[src/rtl/alu_operand_collector.sv]
// alu_operand_collector
// Gathers operand A and operand B for one ALU operation, either from a single
// beat (IN_SEL=11) or from two separate beats. The result is presented as a
// registered ALU input bus. If the second operand does not arrive within
// TIMEOUT cycles, the operation is issued as a partial one and TIMEOUT_ERR
// pulses.
//
// Handshakes:
//   upstream - a beat transfers at a rising edge where IN_VALID=1 and
//              IN_READY=1. IN_READY is low in ISSUE and while RST is high.
//   ALU side - the presented operation (CE=1) transfers at a rising edge
//              where OUT_READY=1. All presented fields hold until then.
//
// Optional feature: define ALU_COLLECT_STATS_EN to build the saturating
// ISSUE_CNT / TIMEOUT_CNT statistics counters. Without it, both are tied to 0.
// The FSM state is visible on DBG_STATE (0 IDLE, 1 WAIT_A, 2 WAIT_B, 3 ISSUE).
module alu_operand_collector #(
    parameter int DW      = 8,
    parameter int CW      = 4,
    parameter int TIMEOUT = 16
) (
    input  logic          CLK,
    input  logic          RST,
    input  logic          IN_VALID,
    output logic          IN_READY,
    input  logic [1:0]    IN_SEL,
    input  logic [DW-1:0] IN_OPA,
    input  logic [DW-1:0] IN_OPB,
    input  logic [CW-1:0] IN_CMD,
    input  logic          IN_MODE,
    input  logic          IN_CIN,
    input  logic          OUT_READY,
    output logic [DW-1:0] OPA,
    output logic [DW-1:0] OPB,
    output logic [CW-1:0] CMD,
    output logic          MODE,
    output logic          CIN,
    output logic          CE,
    output logic [1:0]    INP_VALID,
    output logic          TIMEOUT_ERR,
    output logic [15:0]   ISSUE_CNT,
    output logic [15:0]   TIMEOUT_CNT,
    output logic [1:0]    DBG_STATE
);

    typedef enum logic [1:0] {
        IDLE   = 2'd0,
        WAIT_A = 2'd1,
        WAIT_B = 2'd2,
        ISSUE  = 2'd3
    } state_t;

    // The wait timer reaches this value in the last cycle of the window.
    localparam logic [7:0] TIMER_LAST = 8'(TIMEOUT - 1);

    state_t        state_q, state_d;
    logic [7:0]    timer_q, timer_d;
    logic [DW-1:0] opa_q, opa_d;
    logic [DW-1:0] opb_q, opb_d;
    logic [CW-1:0] cmd_q, cmd_d;
    logic          mode_q, mode_d;
    logic          cin_q, cin_d;
    logic          ce_q, ce_d;
    logic [1:0]    inp_valid_q, inp_valid_d;
    logic          terr_q, terr_d;
    logic          accept;
    logic          partial_issue;

    assign IN_READY = (state_q != ISSUE) && !RST;
    assign accept   = IN_VALID && IN_READY;

    // Next-state, operand capture and timeout decision.
    always_comb begin
        state_d       = state_q;
        timer_d       = timer_q;
        opa_d         = opa_q;
        opb_d         = opb_q;
        cmd_d         = cmd_q;
        mode_d        = mode_q;
        cin_d         = cin_q;
        inp_valid_d   = inp_valid_q;
        partial_issue = 1'b0;

        case (state_q)
            IDLE: begin
                if (accept) begin
                    case (IN_SEL)
                        2'b11: begin
                            opa_d       = IN_OPA;
                            opb_d       = IN_OPB;
                            cmd_d       = IN_CMD;
                            mode_d      = IN_MODE;
                            cin_d       = IN_CIN;
                            inp_valid_d = 2'b11;
                            state_d     = ISSUE;
                        end
                        2'b01: begin
                            opa_d   = IN_OPA;
                            cmd_d   = IN_CMD;
                            mode_d  = IN_MODE;
                            cin_d   = IN_CIN;
                            timer_d = 8'd0;
                            state_d = WAIT_B;
                        end
                        2'b10: begin
                            opb_d   = IN_OPB;
                            cmd_d   = IN_CMD;
                            mode_d  = IN_MODE;
                            cin_d   = IN_CIN;
                            timer_d = 8'd0;
                            state_d = WAIT_A;
                        end
                        default: begin
                            // Empty beat: consumed and dropped.
                        end
                    endcase
                end
            end

            WAIT_B: begin
                // A completing beat wins over a timeout at the same edge.
                if (accept && IN_SEL[1]) begin
                    opb_d       = IN_OPB;
                    inp_valid_d = 2'b11;
                    state_d     = ISSUE;
                end else if (accept && IN_SEL == 2'b01) begin
                    opa_d   = IN_OPA;
                    cmd_d   = IN_CMD;
                    mode_d  = IN_MODE;
                    cin_d   = IN_CIN;
                    timer_d = 8'd0;
                end else if (timer_q == TIMER_LAST) begin
                    opb_d         = '0;
                    inp_valid_d   = 2'b01;
                    partial_issue = 1'b1;
                    state_d       = ISSUE;
                end else begin
                    timer_d = timer_q + 8'd1;
                end
            end

            WAIT_A: begin
                if (accept && IN_SEL[0]) begin
                    opa_d       = IN_OPA;
                    inp_valid_d = 2'b11;
                    state_d     = ISSUE;
                end else if (accept && IN_SEL == 2'b10) begin
                    opb_d   = IN_OPB;
                    cmd_d   = IN_CMD;
                    mode_d  = IN_MODE;
                    cin_d   = IN_CIN;
                    timer_d = 8'd0;
                end else if (timer_q == TIMER_LAST) begin
                    opa_d         = '0;
                    inp_valid_d   = 2'b10;
                    partial_issue = 1'b1;
                    state_d       = ISSUE;
                end else begin
                    timer_d = timer_q + 8'd1;
                end
            end

            ISSUE: begin
                if (OUT_READY) begin
                    inp_valid_d = 2'b00;
                    state_d     = IDLE;
                end
            end

            default: state_d = IDLE;
        endcase

        ce_d   = (state_d == ISSUE);
        terr_d = partial_issue;
    end

    // State and registered ALU bus; reset discards any held operation.
    always_ff @(posedge CLK) begin
        if (RST) begin
            state_q     <= IDLE;
            timer_q     <= 8'd0;
            opa_q       <= '0;
            opb_q       <= '0;
            cmd_q       <= '0;
            mode_q      <= 1'b0;
            cin_q       <= 1'b0;
            ce_q        <= 1'b0;
            inp_valid_q <= 2'b00;
            terr_q      <= 1'b0;
        end else begin
            state_q     <= state_d;
            timer_q     <= timer_d;
            opa_q       <= opa_d;
            opb_q       <= opb_d;
            cmd_q       <= cmd_d;
            mode_q      <= mode_d;
            cin_q       <= cin_d;
            ce_q        <= ce_d;
            inp_valid_q <= inp_valid_d;
            terr_q      <= terr_d;
        end
    end

`ifdef ALU_COLLECT_STATS_EN
    logic [15:0] issue_cnt_q, issue_cnt_d;
    logic [15:0] timeout_cnt_q, timeout_cnt_d;

    // Saturating counters: completed issues and partial issues.
    always_comb begin
        issue_cnt_d   = issue_cnt_q;
        timeout_cnt_d = timeout_cnt_q;
        if (state_q == ISSUE && OUT_READY && issue_cnt_q != 16'hFFFF)
            issue_cnt_d = issue_cnt_q + 16'd1;
        if (partial_issue && timeout_cnt_q != 16'hFFFF)
            timeout_cnt_d = timeout_cnt_q + 16'd1;
    end

    // Counter registers.
    always_ff @(posedge CLK) begin
        if (RST) begin
            issue_cnt_q   <= 16'd0;
            timeout_cnt_q <= 16'd0;
        end else begin
            issue_cnt_q   <= issue_cnt_d;
            timeout_cnt_q <= timeout_cnt_d;
        end
    end

    assign ISSUE_CNT   = issue_cnt_q;
    assign TIMEOUT_CNT = timeout_cnt_q;
`else
    assign ISSUE_CNT   = 16'd0;
    assign TIMEOUT_CNT = 16'd0;
`endif

    assign OPA         = opa_q;
    assign OPB         = opb_q;
    assign CMD         = cmd_q;
    assign MODE        = mode_q;
    assign CIN         = cin_q;
    assign CE          = ce_q;
    assign INP_VALID   = inp_valid_q;
    assign TIMEOUT_ERR = terr_q;
    assign DBG_STATE   = state_q;

endmodule

[config.mk]
export PLATFORM = asap7
export DESIGN_NAME = alu_operand_collector
export DESIGN_NICKNAME = d
export VERILOG_FILES = /design/src/rtl/alu_operand_collector.sv
export SDC_FILE = /design/constraint.sdc
export NUM_CORES = 1
export LEC_CHECK = 0
export ABC_AREA = 1
export BUFFER_PORTS_ARGS = -buffer_cell BUFx3_ASAP7_75t_R
export CAP_MARGIN = 10
export CELL_PAD_IN_SITES_DETAIL_PLACEMENT = 1
export CELL_PAD_IN_SITES_GLOBAL_PLACEMENT = 2
export CORE_UTILIZATION = 34
export CORNER = BC
export DETAILED_ROUTE_END_ITERATION = 6
export HOLD_SLACK_MARGIN = 5.0
export PLACE_DENSITY = 0.95
export SKIP_LAST_GASP = 1
export SYNTH_ARGS = -nofsm -noshare
export SYNTH_HDL_FRONTEND = slang
export SYNTH_SLANG_ARGS = --single-unit
[constraint.sdc]
# times in ps, capacitances in fF
create_clock -name CLK -period 450 [get_ports CLK]
set_input_delay 90 -clock CLK [delete_from_list [all_inputs] [get_ports CLK]]
set_output_delay 90 -clock CLK [all_outputs]
set_load 5 [all_outputs]
[asap7_excerpts/config.mk]
# Excerpt of asap7/config.mk
# The design's config.mk overrides what is set with ?=.
export DONT_USE_CELLS          = *x1p*_ASAP7* *xp*_ASAP7*
export DONT_USE_CELLS          += SDF* ICG*
export IO_PLACER_H             ?= M4
export IO_PLACER_V             ?= M5
export PLACE_DENSITY ?= 0.60
export MIN_ROUTING_LAYER       ?= M2
export MIN_CLK_ROUTING_LAYER   ?= M4
export MAX_ROUTING_LAYER       ?= M7
[asap7_excerpts/tech.lef]
# Excerpt of asap7/lef/asap7_tech_1x_201209.lef
LAYER M1
  TYPE ROUTING ;
  DIRECTION VERTICAL ;
  PITCH 0.036 ;
  WIDTH 0.018 ;
END M1
LAYER M2
  TYPE ROUTING ;
  DIRECTION HORIZONTAL ;
  WIDTH 0.018 ;
  PITCH 0.045 0.036 ;
END M2
LAYER M3
  TYPE ROUTING ;
  DIRECTION VERTICAL ;
  PITCH 0.036 ;
  WIDTH 0.018 ;
END M3
LAYER M4
  TYPE ROUTING ;
  DIRECTION HORIZONTAL ;
  PITCH 0.048 ;
  WIDTH 0.024 ;
END M4
LAYER M5
  TYPE ROUTING ;
  DIRECTION VERTICAL ;
  PITCH 0.048 ;
  WIDTH 0.024 ;
END M5
LAYER M6
  TYPE ROUTING ;
  DIRECTION HORIZONTAL ;
  PITCH 0.064 ;
  WIDTH 0.032 ;
END M6
LAYER M7
  TYPE ROUTING ;
  DIRECTION VERTICAL ;
  PITCH 0.064 ;
  WIDTH 0.032 ;
  TYPE ROUTING ;
  DIRECTION VERTICAL ;
END M7
# Excerpt of asap7/lef/asap7sc7p5t_28_R_1x_220121a.lef
SITE asap7sc7p5t
  CLASS CORE ;
  SIZE 0.054 BY 0.270 ;
END asap7sc7p5t
[asap7_excerpts/setRC.tcl]
# Excerpt of asap7/setRC.tcl
# kohm/um and fF/um, for estimates until the routed wires are extracted.
set_layer_rc -layer M2 -resistance 4.62311E-02 -capacitance 1.84542E-01
set_layer_rc -layer M3 -resistance 3.63251E-02 -capacitance 1.53955E-01
set_layer_rc -layer M4 -resistance 2.03083E-02 -capacitance 1.89434E-01
set_layer_rc -layer M5 -resistance 1.93005E-02 -capacitance 1.71593E-01
set_layer_rc -layer M6 -resistance 1.18619E-02 -capacitance 1.76146E-01
set_layer_rc -layer M7 -resistance 1.25311E-02 -capacitance 1.47030E-01
set_wire_rc -signal -resistance 3.23151E-02 -capacitance 1.73323E-01
set_wire_rc -clock -resistance 5.13971E-02 -capacitance 1.44549E-01
[asap7_excerpts/cells.lib]
/* Excerpt of the cell library that the flow read, with its values unchanged. Cells: for some kinds
   of gate, the type with the most total area after synthesis of the first run. Some cells of the
   worst setup path after synthesis of the first run are included. Delay tables are given for some
   arcs of that path. All files have the units and conditions of the first. Everything else is left
   out. */
/* asap7/lib/NLDM/asap7sc7p5t_AO_RVT_FF_nldm_211120.lib.gz */
library (asap7sc7p5t_AO_RVT_FF_nldm_211120) {
  delay_model : table_lookup;
  capacitive_load_unit (1,ff);
  leakage_power_unit : "1pW";
  time_unit : "1ps";
  voltage_unit : "1V";
  nom_temperature : 0;
  nom_voltage : 0.77;
  operating_conditions (PVT_0P77V_0C) {
    process : 1;
    temperature : 0;
    voltage : 0.77;
  }
  cell (AOI21x1_ASAP7_75t_R) {
    area : 0.11664;
    leakage_power () {
      value : 80.7926;
    }
    pin (Y) {
      direction : output;
      function : "(!A1 * !B) + (!A2 * !B)";
    }
    pin (A1) {
      direction : input;
      capacitance : 1.23979;
    }
    pin (A2) {
      direction : input;
      capacitance : 1.08977;
    }
    pin (B) {
      direction : input;
      capacitance : 1.24162;
    }
  }
}
/* asap7/lib/NLDM/asap7sc7p5t_INVBUF_RVT_FF_nldm_220122.lib.gz */
library (asap7sc7p5t_INVBUF_RVT_FF_nldm_211120) {
  lu_table_template (delay_template_7x7_x1) {
    variable_1 : input_net_transition;
    variable_2 : total_output_net_capacitance;
  }
  cell (BUFx2_ASAP7_75t_R) {
    area : 0.0729;
    leakage_power () {
      value : 86.9786;
    }
    pin (Y) {
      direction : output;
      function : "A";
    }
    pin (A) {
      direction : input;
      capacitance : 0.577042;
    }
  }
  cell (INVx4_ASAP7_75t_R) {
    area : 0.08748;
    pin (Y) {
      direction : output;
      function : "!A";
      timing () {
        related_pin : "A";
        timing_sense : negative_unate;
        timing_type : combinational;
        cell_rise (delay_template_7x7_x1) {
          index_1 ("5, 10, 20, 40, 80, 160, 320");
          index_2 ("2.88, 5.76, 11.52, 23.04, 46.08, 92.16, 184.32");
          values ( \
            "4.96715, 6.92982, 10.8259, 18.5034, 33.8293, 64.4853, 125.813", \
            "6.37304, 8.66203, 12.5825, 20.2706, 35.6585, 66.3182, 127.541", \
            "8.36715, 11.3592, 15.9754, 23.7326, 39.1023, 69.7476, 131.038", \
            "11.0882, 15.041, 21.2557, 30.6438, 46.227, 76.6859, 138.175", \
            "14.8616, 20.26, 28.5078, 41.0482, 59.808, 90.3756, 151.454", \
            "20.4777, 27.5281, 38.6794, 55.2706, 80.6182, 118.057, 180.04", \
            "28.8855, 38.342, 52.9133, 75.3849, 109.397, 159.118, 234.231" \
          );
        }
      }
    }
    pin (A) {
      direction : input;
      capacitance : 2.5933;
    }
  }
}
/* asap7/lib/NLDM/asap7sc7p5t_OA_RVT_FF_nldm_211120.lib.gz */
library (asap7sc7p5t_OA_RVT_FF_nldm_211120) {
  lu_table_template (delay_template_7x7_x1) {
    variable_1 : input_net_transition;
    variable_2 : total_output_net_capacitance;
  }
  cell (OAI21x1_ASAP7_75t_R) {
    area : 0.11664;
    pin (Y) {
      direction : output;
      function : "(!A1 * !A2) + (!B)";
      timing () {
        related_pin : "A2";
        timing_sense : negative_unate;
        timing_type : combinational;
        cell_rise (delay_template_7x7_x1) {
          index_1 ("5, 10, 20, 40, 80, 160, 320");
          index_2 ("0.72, 1.44, 2.88, 5.76, 11.52, 23.04, 46.08");
          values ( \
            "7.62249, 9.5004, 13.1941, 20.5259, 35.1274, 64.3086, 122.646", \
            "8.79694, 10.7015, 14.4116, 21.754, 36.3768, 65.5727, 123.861", \
            "10.6223, 12.7978, 16.8088, 24.1873, 38.8103, 68.0325, 126.366", \
            "13.2696, 15.9262, 20.5735, 28.794, 43.4584, 72.717, 131.206", \
            "17.2274, 20.5181, 26.2519, 36.0986, 52.9224, 82.4706, 140.835", \
            "23.354, 27.4966, 34.5892, 46.7621, 66.4664, 100.974, 160.968", \
            "32.9131, 38.2257, 47.4283, 62.7154, 87.3468, 128.026, 197.173" \
          );
        }
      }
    }
    pin (A1) {
      direction : input;
      capacitance : 1.23921;
    }
    pin (A2) {
      direction : input;
      capacitance : 1.07892;
    }
    pin (B) {
      direction : input;
      capacitance : 1.37889;
    }
  }
}
/* asap7/lib/NLDM/asap7sc7p5t_SIMPLE_RVT_FF_nldm_211120.lib.gz */
library (asap7sc7p5t_SIMPLE_RVT_FF_nldm_250407) {
  cell (NAND3x1_ASAP7_75t_R) {
    area : 0.16038;
    cell_leakage_power : 109.163;
    leakage_power () {
      value : 109.163;
    }
    pin (Y) {
      direction : output;
      function : "(!A) + (!B) + (!C)";
    }
    pin (A) {
      direction : input;
      capacitance : 1.42068;
    }
    pin (B) {
      direction : input;
      capacitance : 1.38196;
    }
    pin (C) {
      direction : input;
      capacitance : 1.33341;
    }
  }
  cell (NOR2x1_ASAP7_75t_R) {
    area : 0.08748;
    cell_leakage_power : 45.8729;
    leakage_power () {
      value : 45.8729;
    }
    pin (Y) {
      direction : output;
      function : "(!A * !B)";
    }
    pin (A) {
      direction : input;
      capacitance : 1.08944;
    }
    pin (B) {
      direction : input;
      capacitance : 1.10419;
    }
  }
}
/* asap7/lib/NLDM/asap7sc7p5t_SEQ_RVT_FF_nldm_220123.lib */
library (asap7sc7p5t_SEQ_RVT_FF_nldm_220123) {
  cell (DFFHQNx1_ASAP7_75t_R) {
    area : 0.2916;
    leakage_power () {
      value : 150.698;
    }
    pin (QN) {
      direction : output;
      function : "IQN";
    }
    pin (CLK) {
      direction : input;
      capacitance : 0.52201;
    }
    pin (D) {
      direction : input;
      capacitance : 0.62135;
    }
    ff (IQN,IQNN) {
      clocked_on : "CLK";
      next_state : "!D";
    }
  }
}
# After elaboration in Yosys (flattened, before gate mapping)
# Cells that the tools add are included.
[totals] ff_bits=36 latchBits=0 mem_bits_rw=0 romBits=0 elab_cells=122 memories=0
[classes] n_addsub=1 multipliers=0 n_div=0 n_lt_le_gt_ge=0 eq_ne=24 n_shift=0 muxes=69 bitwise_logic=0 n_reduce_logical=18
[ops] cell="8-bit 2-to-1 mux" count=20
[ops] cell="8-bit case mux with 3 select lines" count=3
[ops] cell="2-bit 2-to-1 mux" count=16
[ops] cell="7-bit AND reduction" count=4
[ops] cell="4-bit 2-to-1 mux" count=6
[ops] cell="2-bit inequality test, second input constant" count=11
[ops] cell="1-bit 2-to-1 mux" count=17
[ops] cell="2-bit case mux with 4 select lines" count=2
[ops] cell="3-bit inequality test, second input constant" count=4
[ops] cell="4-bit case mux with 3 select lines" count=1
[ops] cell="2-bit equality test, second input constant" count=5
[ops] cell="8-bit by 1-bit adder with 8-bit output, second input constant" count=1
[ops] cell="8-bit by 4-bit equality test with 1-bit output, second input constant" count=1
[ops] cell="1-bit logical AND" count=6
[ops] cell="1-bit case mux with 3 select lines" count=2
[ops] cell="2-bit case mux with 3 select lines" count=1
[ops] cell="2-bit OR reduction" count=3
[ops] cell="5-bit AND reduction" count=1
[ops] cell="2-bit by 1-bit equality test with 1-bit output, second input constant" count=2
[ops] cell="3-bit nonzero test" count=1
[ops] cell="3-bit OR reduction" count=1
[ops] cell="2-bit logical NOT" count=1
[ops] cell="2-bit by 1-bit inequality test with 1-bit output, second input constant" count=1
[ops] cell="1-bit case mux with 2 select lines" count=1
[ops] cell="1-bit logical NOT" count=1

# Logic depth before layout (Yosys ltp)
# Gate-level depths: netlist of the first run.
[depth] ltp_word=8 mapped_depth=10

# Worst setup path after synthesis of the first run
# Ideal clock, no wire load.
[synth_path] path_kind="input -> register" start="input port RST" end="register timer_q[7]" setup_time_ps=11.0 t_arrival_ps=246.6 setup_slack_ps=192.4 stages=10 path_cell_list="INVx4 -> OAI21x1 -> NOR2x2 -> NAND2x2 -> OAI21x1 -> NOR2x2 -> NAND2x2 -> INVx5 -> AOI21x1 -> NOR2x1"
[synth_between] elab_chain_len=7
[synth_rtl] element="from (decl)" line="23" text="input logic RST,"
[synth_rtl] element="1-bit logical NOT" line="69" text="assign IN_READY = (state_q != ISSUE) && !RST;"
[synth_rtl] element="1-bit logical AND" line="69"
[synth_rtl] element="1-bit logical AND" line="70" text="assign accept = IN_VALID && IN_READY;"
[synth_rtl] element="1-bit logical AND, on equally long branches" line="147, 126"
[synth_rtl] element="8-bit 2-to-1 mux, on equally long branches" line="147, 126"
[synth_rtl] element="8-bit 2-to-1 mux, on equally long branches" line="143, 122"
[synth_rtl] element="8-bit case mux with 3 select lines" line="84" text="case (state_q)"
[synth_rtl] element="to (signal assigned)" line="192" text="timer_q <= timer_d;"
[synth_rtl] element="to (decl)" line="57" text="logic [7:0] timer_q, timer_d;"
# Several ways; a longest one is shown, not always the timed one. The select of a mux whose other input is x is not followed.
# A chain may end at the register's enable or synchronous reset.

# Worst setup path after layout of the first run
[layout_path] start="input port RST" end="register opb_q[7] (netlist: OPB[7])"
[layout_between] elab_chain_len=6
[layout_rtl] element="1-bit logical NOT" line="69"
[layout_rtl] element="1-bit logical AND" line="69"
[layout_rtl] element="1-bit logical AND" line="70"
[layout_rtl] element="1-bit logical AND, on equally long branches"
[layout_rtl] element="3-bit inequality test (no source line) (tied with other cells)"
[layout_rtl] element="7-bit AND reduction (no source line) or 8-bit case mux with 3 select lines (tied branches)"
[layout_rtl] element="to (signal assigned)" line="194" text="opb_q <= opb_d;"
[layout_rtl] element="to (decl)" line="59" text="logic [DW-1:0] opb_q, opb_d;"
# Several ways; a longest one is shown, not always the timed one.

# Cells and area after synthesis of the first run, for the excerpt's cell types
[synth_cell_usage] cell="DFFHQNx1" count=36 area_um2=10.498
[synth_cell_usage] cell="AOI21x1" count=32 area_um2=3.732
[synth_cell_usage] cell="NAND3x1" count=17 area_um2=2.726
[synth_cell_usage] cell="NOR2x1" count=30 area_um2=2.624
[synth_cell_usage] cell="BUFx2" count=35 area_um2=2.552
[synth_cell_usage] cell="OAI21x1" count=18 area_um2=2.100
[synth_cell_usage] cell="INVx4" count=1 area_um2=0.087
[synth_cell_usage] cell="types not in the excerpt (18)" count=150 area_um2=12.889
[synth_cell_usage] cell="all cells" count=319 area_um2=37.208

# Cell delays on the worst setup path before layout of the first run
# Ideal clock, no wire load.
[synth_path_start] path_kind="input -> register" input_arrival_ps=90.0
[synth_arcs] cell="INVx4" pins="A->Y" edge_in_out="fall->rise" in_slew_ps=0.0 output_load_fF=9.61 cell_delay_ps=7.8 t_out_ps=97.8
[synth_arcs] cell="OAI21x1" pins="B->Y" edge_in_out="rise->fall" in_slew_ps=15.3 output_load_fF=4.34 cell_delay_ps=16.8 t_out_ps=114.6
[synth_arcs] cell="NOR2x2" pins="B->Y" edge_in_out="fall->rise" in_slew_ps=24.7 output_load_fF=5.46 cell_delay_ps=17.1 t_out_ps=131.8
[synth_arcs] cell="NAND2x2" pins="B->Y" edge_in_out="rise->fall" in_slew_ps=23.1 output_load_fF=3.40 cell_delay_ps=11.2 t_out_ps=143.0
[synth_arcs] cell="OAI21x1" pins="A2->Y" edge_in_out="fall->rise" in_slew_ps=14.6 output_load_fF=3.33 cell_delay_ps=16.7 t_out_ps=159.6
[synth_arcs] cell="NOR2x2" pins="B->Y" edge_in_out="rise->fall" in_slew_ps=29.1 output_load_fF=12.47 cell_delay_ps=26.6 t_out_ps=186.2
[synth_arcs] cell="NAND2x2" pins="B->Y" edge_in_out="fall->rise" in_slew_ps=36.4 output_load_fF=10.43 cell_delay_ps=29.2 t_out_ps=215.4
[synth_arcs] cell="INVx5" pins="A->Y" edge_in_out="rise->fall" in_slew_ps=38.7 output_load_fF=7.57 cell_delay_ps=12.8 t_out_ps=228.2
[synth_arcs] cell="AOI21x1" pins="A2->Y" edge_in_out="fall->rise" in_slew_ps=16.1 output_load_fF=1.10 cell_delay_ps=11.0 t_out_ps=239.2
[synth_arcs] cell="NOR2x1" pins="B->Y" edge_in_out="rise->fall" in_slew_ps=13.6 output_load_fF=0.62 cell_delay_ps=7.4 t_out_ps=246.6
[synth_path_end] t_arrival_ps=246.6 t_required_ps=439.0 setup_slack_ps=192.4

==> results of run 1 <==
-- through the flow --
step	instances	utilization	total power [W]
2_1_floorplan	350	-	0.000264
3_3_place_gp	442	0.398	0.000282
3_5_place_dp	442	0.398	0.000284
4_1_cts	450	0.404	0.000351
5_1_grt	450	0.404	0.000360
6_report	450	0.404	0.000348
-- worst max-delay path: cells and delay by family --
family          cells  cell delay [ps]
simple gates        3               76
buf+inv             3               38
compound gates      4               98
-- sequential cells by signal (all words and copies together) (netlist names) --
signal and count:
OPA 8, OPB 8, timer_q 8, CMD 4
DBG_STATE 2, INP_VALID 2, CE 1, CIN 1
MODE 1, TIMEOUT_ERR 1
-- cell usage in the layout, fill, tap and decap left out --
cell type,n
AND2x2,23
AND3x1,5
AO21x1,14
AOI211x1,7
AOI21x1,32
AOI22x1,1
BUFx2,5
BUFx3,57
BUFx4f,2
DFFHQNx1,36
INVx1,43
INVx2,4
INVx3,1
INVx4,1
INVx5,1
NAND2x1,26
NAND2x2,2
NAND3x1,17
NOR2x1,30
NOR2x2,5
NOR3x1,3
OA211x2,1
OA21x2,5
OAI21x1,18
TIELOx1,32
XOR2x2,3
-- logic make-up after synthesis --
family,share of synthesized area
AOI/OAI and AO/OA,0.243
buffers and inverters,0.149
other,0.00118
DFF,0.282
xor gates and xnor gates,0.0129
and+or+nand+nor,0.311
-- power breakdown --
| group | switching, W | internal (W) |
|---|---|---|
| Combinational | 0.0000908 | 0.0000450 |
| Clock | 0.0000437 | 0.0000269 |
| Sequential | 0.00000656 | 0.000135 |
| Total | 0.000141 | 0.000207 |
-- worst paths after layout --
path,from,to,slack (ps),cells past startpoint
max,RST,OPB[7],166,10
min,OPA[3],OPA[3],37,1
max reg2reg,DBG_STATE[1],OPB[7],169,8
min reg2reg,OPA[3],OPA[3],37,1
-- metal layers --
| metal | vias to the layer above | global-route usage | wire length (um) |
|---|---|---|---|
| M1 | 1053 | - | - |
| M2 | 1307 | 0.127 | 285 |
| M3 | 121 | 0.111 | 322 |
| M7 | - | 0 | 0 |
| M4 | 35 | 0.0356 | 95 |
| M5 | 0 | 0.0189 | 29 |
| M6 | 0 | 0 | 0 |
-- final cells by class --
| cell class | instances | area share |
|---|---|---|
| sequential | 36 | 0.243 |
| clock buffer | 7 | 0.0138 |
| multi-input combinational | 192 | 0.489 |
| tie | 32 | 0.0324 |
| timing repair buffer | 57 | 0.115 |
| tap | 76 | 0.0513 |
| clock inverter | 1 | 0.00169 |
| inverter | 49 | 0.0533 |
==> results.sh, run 1 <==
export IMPL_status="completed"
export IMPL_syn_to_final_growth_pct=16.1
export IMPL_num_rows=38
export IMPL_core_area_um2=107
export IMPL_worst_slew_pin_transition_ps=128
export IMPL_postPlaceCellArea_um2=42.5
export IMPL_numPortBuffers=56
export IMPL_yosysTopAreaCell="DFFHQNx1"
export IMPL_multi_input_comb_area_um2=21.1
export IMPL_category_of_the_worst_setup_path_capture_point="register"
export IMPL_finalNetCount=401
export IMPL_critical_path_max_stage_delay_ps=44
export IMPL_design_area_um2=43.2
export IMPL_worst_ep_arrival_time_ps=310
export IMPL_dr_first_iter_drc_count=8
export IMPL_numClockSinks=36
export IMPL_grt_pass1_wl_um=1200
export IMPL_route_detailed_drc=0
export IMPL_crit_type="in -> reg"
export IMPL_post_cts_resize_count=0
export IMPL_chipHeight_um=12.5
export IMPL_globalRoute_totalOverflow=0
export IMPL_detail_route_vias_per_cell=5.59
export IMPL_synth_top_cells_by_area="DFFHQNx1 (28%), AOI21x1 (10%), NAND3x1 (7.3%)"
export IMPL_drv_cap=0
export IMPL_first_pass_iters=2
export IMPL_routed_via_count=2516
export IMPL_num_fill_cells=717
export IMPL_boundaryPins=89
export IMPL_routedWlPerCell_um=1.63
export IMPL_hp_class="reg -> reg"
export IMPL_holdWs_ps=36.9
export IMPL_worst_setup_path_start_kind="input port"
export IMPL_yosys_cell_count_top_type="INVx1"
export IMPL_grt_setup_unrepaired="false"
export IMPL_ys_async_sr_fraction=0
export IMPL_antenna_cells_inserted=0
export IMPL_worst_setup_hold_path_clk_slew_ps=26
export IMPL_first_global_vias=2611
export IMPL_setup_viol=0
export IMPL_dp_hpwl_um=598
export IMPL_finalWeightedCongestion=0.540
export IMPL_groute_usage_overall=0.0594
export IMPL_power_per_cell_area_mw_per_mm2=8070
export IMPL_ys_warnings_count=1
export IMPL_root_buffer="BUFx2"
export IMPL_critical_path_required_ps=476
export IMPL_netlist_area_leader_share=0.282
export IMPL_fin_worst_skew_ps=3.99
export IMPL_detail_route_wirelength_um=733
export IMPL_synth_sequential_area_ratio=0.282
export IMPL_initial_utilization=0.348
export IMPL_clock_latency_ps=40
export IMPL_layout_area_seq_um2=10.5
export IMPL_cell_area_after_technology_mapping_um2=37.2
export IMPL_finalHoldViolCount=0
export IMPL_tritoncts="built"
export IMPL_timing_final_crit_share=0.630
export IMPL_post_synth_most_frequent_cells="INVx1 (43), DFFHQNx1 (36), BUFx2 (35), AOI21x1 (32), NOR2x1 (30)"
export IMPL_postRouteAntennaNets=0
export IMPL_die_area_um2=155
export IMPL_die_w_um=12.5
export IMPL_drive_above_1_share=0.294
export IMPL_postCtsSetupRepairBufs=0
export IMPL_synth_cells=319
export IMPL_grt_start_max_net_pins=30
export IMPL_numCtsBuffers=5
export IMPL_max_clock_freq_ghz=3.53
export IMPL_synth_seq_cells=36
export IMPL_maximum_level_of_the_cts_h_tree=2
export IMPL_synth_distinct_cells=25
export IMPL_cts_path_max_buffers=2
export IMPL_cts_hold_buffers=0
export IMPL_power_leakage_nw=25.0
export IMPL_ys_flop_type="DFFHQNx1"
export IMPL_final_critical_path_setup_slack_ps=166
export IMPL_max_slew_margin=0.599
export IMPL_post_place_ws_ps=125
export IMPL_timing_setup_tns_ps=0
export IMPL_ir_drop_v=0.00203
export IMPL_syn_mean_instance_area_um2=0.117
export IMPL_final_critical_period_ps=284
export IMPL_critPathMaxFanout=16
export IMPL_slew_viol_final=0
export IMPL_worst_path_cell_chain="BUFx3 > INVx4 > OAI21x1 > NOR2x2 > NAND2x1 > NAND2x1 > INVx1 > AOI21x1 > AO21x1 > AOI21x1"
export IMPL_critPathSlowestCell="AOI21x1"
(Power assumes the default switching activity.)
==> inputs of run 2 (changes only) <==
--- a/config.mk
+++ b/config.mk
@@ -10,11 +10,11 @@
 export CAP_MARGIN = 10
 export CELL_PAD_IN_SITES_DETAIL_PLACEMENT = 1
 export CELL_PAD_IN_SITES_GLOBAL_PLACEMENT = 2
-export CORE_UTILIZATION = 34
+export CORE_UTILIZATION = 29
 export CORNER = BC
 export DETAILED_ROUTE_END_ITERATION = 6
 export HOLD_SLACK_MARGIN = 5.0
-export PLACE_DENSITY = 0.95
+export PLACE_DENSITY = 0.87
 export SKIP_LAST_GASP = 1
 export SYNTH_ARGS = -nofsm -noshare
 export SYNTH_HDL_FRONTEND = slang
==> constraint.sdc (replaced) <==
# times in ps, capacitances in fF
create_clock -name CLK -period 230 [get_ports CLK]
set_input_delay 46 -clock CLK [delete_from_list [all_inputs] [get_ports CLK]]
set_output_delay 46 -clock CLK [all_outputs]
set_load 5 [all_outputs]
==> results.sh, run 2 (same netlist as run 1, synthesis figures left out) <==
export IMPL_hp_class="in -> reg"
export IMPL_power_per_cell_area_mw_per_mm2=16200
export IMPL_grt_start_max_net_pins=30
export IMPL_status="completed"
export IMPL_critPathMaxFanout=16
export IMPL_max_slew_margin=0.687
export IMPL_slew_viol_final=0
export IMPL_postCtsSetupRepairBufs=0
export IMPL_setup_viol=0
export IMPL_timing_final_crit_share=0.944
export IMPL_category_of_the_worst_setup_path_capture_point="register"
export IMPL_root_buffer="BUFx4"
export IMPL_grt_pass1_wl_um=1230
export IMPL_globalRoute_totalOverflow=0
export IMPL_chipHeight_um=13.3
export IMPL_worst_ep_arrival_time_ps=246
export IMPL_first_pass_iters=2
export IMPL_dr_first_iter_drc_count=46
export IMPL_power_w=0.000725
export IMPL_dp_hpwl_um=618
export IMPL_first_global_vias=2630
export IMPL_routed_via_count=2581
export IMPL_mostFrequentLayoutCell="BUFx3"
export IMPL_numClockSinks=36
export IMPL_crit_type="reg -> reg"
export IMPL_detail_route_wirelength_um=760
export IMPL_grt_setup_unrepaired="false"
export IMPL_num_fill_cells=791
export IMPL_drive_above_1_share=0.315
export IMPL_worst_path_cell_chain="NOR3x1 > NAND3x1 > INVx1 > NAND2x1 > AOI21x1 > BUFx3 > AO21x1 > AOI21x1"
export IMPL_worst_slew_pin_transition_ps=100
export IMPL_finalNetCount=412
export IMPL_routedWlPerCell_um=1.63
export IMPL_maximum_level_of_the_cts_h_tree=2
export IMPL_syn_to_final_growth_pct=20.1
export IMPL_finalHoldViolCount=0
export IMPL_cts_path_max_buffers=2
export IMPL_fin_worst_skew_ps=2.56
export IMPL_critical_path_required_ps=259
export IMPL_critPathSlowestCell="DFFHQNx1"
export IMPL_route_detailed_drc=0
export IMPL_critical_path_max_stage_delay_ps=49
export IMPL_tritoncts="built"
export IMPL_num_rows=41
export IMPL_timing_setup_tns_ps=0
export IMPL_groute_usage_overall=0.0536
export IMPL_clock_latency_ps=42
export IMPL_drv_cap=0
export IMPL_postRouteAntennaNets=0
export IMPL_power_leakage_nw=26.5
export IMPL_ir_drop_v=0.00477
export IMPL_final_critical_period_ps=217
export IMPL_worst_setup_path_start_kind="register"
export IMPL_numPortBuffers=56
export IMPL_finalWeightedCongestion=0.544
export IMPL_numCtsBuffers=5
export IMPL_max_clock_freq_ghz=4.60
export IMPL_boundaryPins=89
export IMPL_antenna_cells_inserted=0
export IMPL_worst_setup_hold_path_clk_slew_ps=16
export IMPL_initial_utilization=0.298
export IMPL_die_area_um2=178
export IMPL_layout_common_cells="BUFx3 (65), INVx1 (43), DFFHQNx1 (36), AOI21x1 (32), TIELOx1 (32)"
export IMPL_core_area_um2=125
export IMPL_most_used_cell_along_the_critical_path="AOI21x1"
export IMPL_detail_route_vias_per_cell=5.54
export IMPL_die_w_um=13.3
export IMPL_holdWs_ps=20.2
run 2: cell type report:
cell class,count,area (um2),area share
Multi-Input combinational cell,192,21.2,0.474
Tie cell,32,1.40,0.0313
Inverter,49,2.30,0.0515
Tap cell,82,2.39,0.0535
Clock buffer,7,0.816,0.0183
Timing Repair Buffer,68,6.12,0.137
Sequential cell,36,10.5,0.235
run 2: per-layer routing:
metal	wire length (um)	global-route usage	up-vias
M7	0	0	-
M6	0	0	0
M5	28	0.0162	0
M4	68	0.0262	37
M3	340	0.100	119
M2	323	0.121	1351
M1	-	-	1074
run 2: worst max-delay path, delay by kind of cell, from the launching register on:
family,cells,cell delay [ps]
simple gates,3,66
flops,1,49
compound gates,3,42
buf+inv,2,43
run 2: final timing paths:
kind | start | to | slack, ps | cells past startpoint
worst max-delay path | timer_q[1] | OPB[3] | 13 | 8
worst min-delay path | IN_CMD[3] | CMD[3] | 20 | 3
worst max register to register | timer_q[1] | OPB[3] | 13 | 8
worst min register to register | OPA[1] | OPA[1] | 37 | 1
run 2: power breakdown:
part	switching [W]	internal [W]
Combinational	0.000183	0.0000984
Clock	0.0000798	0.0000869
Sequential	0.0000110	0.000266
Total	0.000274	0.000451
run 2: metrics by stage:
| stage | util | worst slack, ps | cells | instance area (um2) |
|---|---|---|---|---|
| 6_report | 0.358 | 12.8 | 466 | 44.7 |
| 5_1_grt | 0.358 | 5.34 | 466 | 44.7 |
| 4_1_cts | 0.357 | 8.53 | 466 | 44.6 |
| 3_5_place_dp | 0.351 | 3.24 | 459 | 43.8 |
| 3_3_place_gp | 0.351 | 7.17 | 459 | 43.8 |
| 2_1_floorplan | - | 11.3 | 350 | 38.6 |
run 2: what timing repair did:
item,4_1_cts,5_1_grt
setup endpoints to repair,0,2
hold buffers,0,0
resized for setup,0,1
==> inputs of run 3 (changes only) <==
--- a/config.mk
+++ b/config.mk
@@ -12,6 +12,7 @@
 export CELL_PAD_IN_SITES_GLOBAL_PLACEMENT = 2
 export CORE_UTILIZATION = 29
 export CORNER = BC
+export CTS_BUF_LIST = BUFx8_ASAP7_75t_R
 export DETAILED_ROUTE_END_ITERATION = 6
 export HOLD_SLACK_MARGIN = 5.0
 export PLACE_DENSITY = 0.87
==> results.sh, run 3 (same netlist as run 1, synthesis figures left out) <==
export IMPL_status="completed"
export IMPL_clock_latency_ps=36
export IMPL_hp_class="in -> reg"
export IMPL_globalRoute_totalOverflow=0
export IMPL_layout_common_cells="BUFx3 (65), INVx1 (44), DFFHQNx1 (36), AOI21x1 (32), TIELOx1 (32)"
export IMPL_max_clock_freq_ghz=4.53
export IMPL_postPlaceCellArea_um2=43.8
export IMPL_power_per_cell_area_mw_per_mm2=16600
export IMPL_grt_start_max_net_pins=30
export IMPL_multi_input_comb_area_um2=21.1
export IMPL_chipHeight_um=13.3
export IMPL_antenna_cells_inserted=0
export IMPL_die_area_um2=178
export IMPL_sum_of_m3_wire_segment_lengths_after_detailed_routing_um=342
export IMPL_first_pass_iters=2
export IMPL_seq_power_share=0.374
export IMPL_wirelength_m2_um=320
export IMPL_critPathSlowestCell="DFFHQNx1"
export IMPL_final_critical_period_ps=221
export IMPL_switching_share=0.373
export IMPL_ir_drop_v=0.00567
export IMPL_holdWs_ps=27.5
export IMPL_dr_first_iter_drc_count=49
export IMPL_fin_worst_skew_ps=1.85
export IMPL_mostFrequentLayoutCell="BUFx3"
export IMPL_detail_route_wirelength_um=760
export IMPL_numCtsBuffers=5
export IMPL_syn_to_final_growth_pct=20.4
export IMPL_root_buffer="BUFx8"
export IMPL_tritoncts="built"
export IMPL_total_switching_power_w=0.000277
export IMPL_worst_setup_hold_path_clk_slew_ps=12
export IMPL_num_rows=41
export IMPL_power_leakage_nw=26.6
export IMPL_postCtsSetupRepairBufs=0
export IMPL_first_global_vias=2631
export IMPL_numPortBuffers=56
export IMPL_slew_viol_final=0
export IMPL_detail_route_vias_per_cell=5.55
export IMPL_critPathMaxFanout=6
export IMPL_grt_setup_unrepaired="false"
export IMPL_worst_path_cell_chain="BUFx3 > INVx2 > NAND2x1 > NOR2x1 > NOR2x2 > NAND2x1 > OAI21x1 > AOI21x1"
export IMPL_grt_pass1_wl_um=1230
export IMPL_cell_internal_pwr_w=0.000466
export IMPL_timing_setup_tns_ps=0
export IMPL_post_place_ws_ps=3.24
export IMPL_num_fill_cells=790
export IMPL_worst_slew_pin_transition_ps=98.9
export IMPL_finalWeightedCongestion=0.544
export IMPL_boundaryPins=89
export IMPL_critical_path_max_stage_delay_ps=42
export IMPL_post_cts_resize_count=0
export IMPL_maximum_level_of_the_cts_h_tree=2
export IMPL_design_area_um2=44.8
export IMPL_routedWlPerCell_um=1.63
export IMPL_groute_usage_overall=0.0535
export IMPL_category_of_the_worst_setup_path_capture_point="register"
export IMPL_cts_hold_buffers=0
export IMPL_worst_setup_path_start_kind="register"
export IMPL_detailroute_wirelength_m4_um=68
export IMPL_final_critical_path_setup_slack_ps=9.32
export IMPL_power_w=0.000744
export IMPL_drv_cap=0
export IMPL_routed_via_count=2588
export IMPL_route_top_layer_used="M5"
export IMPL_initial_utilization=0.298
export IMPL_worst_ep_arrival_time_ps=244
export IMPL_finalHoldViolCount=0
export IMPL_layout_area_seq_um2=10.5
export IMPL_critical_path_required_ps=253
export IMPL_route_detailed_drc=0
export IMPL_cts_path_max_buffers=2
export IMPL_max_slew_margin=0.691
export IMPL_setup_viol=0
export IMPL_core_area_um2=125
export IMPL_postRouteAntennaNets=0
export IMPL_most_used_cell_along_the_critical_path="NAND2x1"
export IMPL_die_w_um=13.3
export IMPL_crit_type="reg -> reg"
export IMPL_dp_hpwl_um=618
export IMPL_finalNetCount=412
export IMPL_drive_above_1_share=0.310
export IMPL_timing_final_crit_share=0.959
export IMPL_power_share_clock=0.249
export IMPL_numClockSinks=36
export IMPL_power_combinational_fraction=0.377
-- run 3: routing by layer --
metal | track usage | up-vias
M1 | - | 1074
M2 | 0.121 | 1352
M3 | 0.100 | 122
M4 | 0.0260 | 40
M5 | 0.0162 | 0
M6 | 0 | 0
M7 | 0 | -
-- run 3: final cells by class --
class | instances | area share
Inverter | 49 | 0.0514
Timing Repair Buffer | 68 | 0.137
Multi-Input combinational cell | 192 | 0.471
Clock buffer | 5 | 0.0195
Clock inverter | 2 | 0.00228
Tie cell | 32 | 0.0312
Sequential cell | 36 | 0.234
Tap cell | 82 | 0.0534
-- run 3: power groups by stage --
| stage | clock [W] | sequential, W | combinational [W] |
|---|---|---|---|
| floorplan | 0 | 0.000284 | 0.000232 |
| global placement | 0 | 0.000285 | 0.000280 |
| detailed placement | 0 | 0.000285 | 0.000282 |
| CTS | 0.000188 | 0.000278 | 0.000283 |
| global route | 0.000195 | 0.000279 | 0.000293 |
| finish | 0.000185 | 0.000278 | 0.000281 |
-- run 3: critical path, delay by kind of cell (launching register included) --
kind,cells,cell delay [ps]
compound gates,2,22
flops,1,42
buf+inv,2,36
simple gates,4,104
-- run 3: worst paths after layout --
check | startpoint | to | slack [ps] | depth (start not counted)
max | DBG_STATE[0] | CMD[3] | 9 | 8
min | IN_CMD[3] | CMD[3] | 27 | 3
max reg2reg | DBG_STATE[0] | CMD[3] | 9 | 8
min reg2reg | OPA[3] | OPA[3] | 37 | 1
-- run 3: stage by stage --
stage               utilization  instances
global placement          0.351        459
CTS                       0.359        466
floorplan                     -        350
detailed placement        0.351        459
global route              0.359        466
finish                    0.359        466
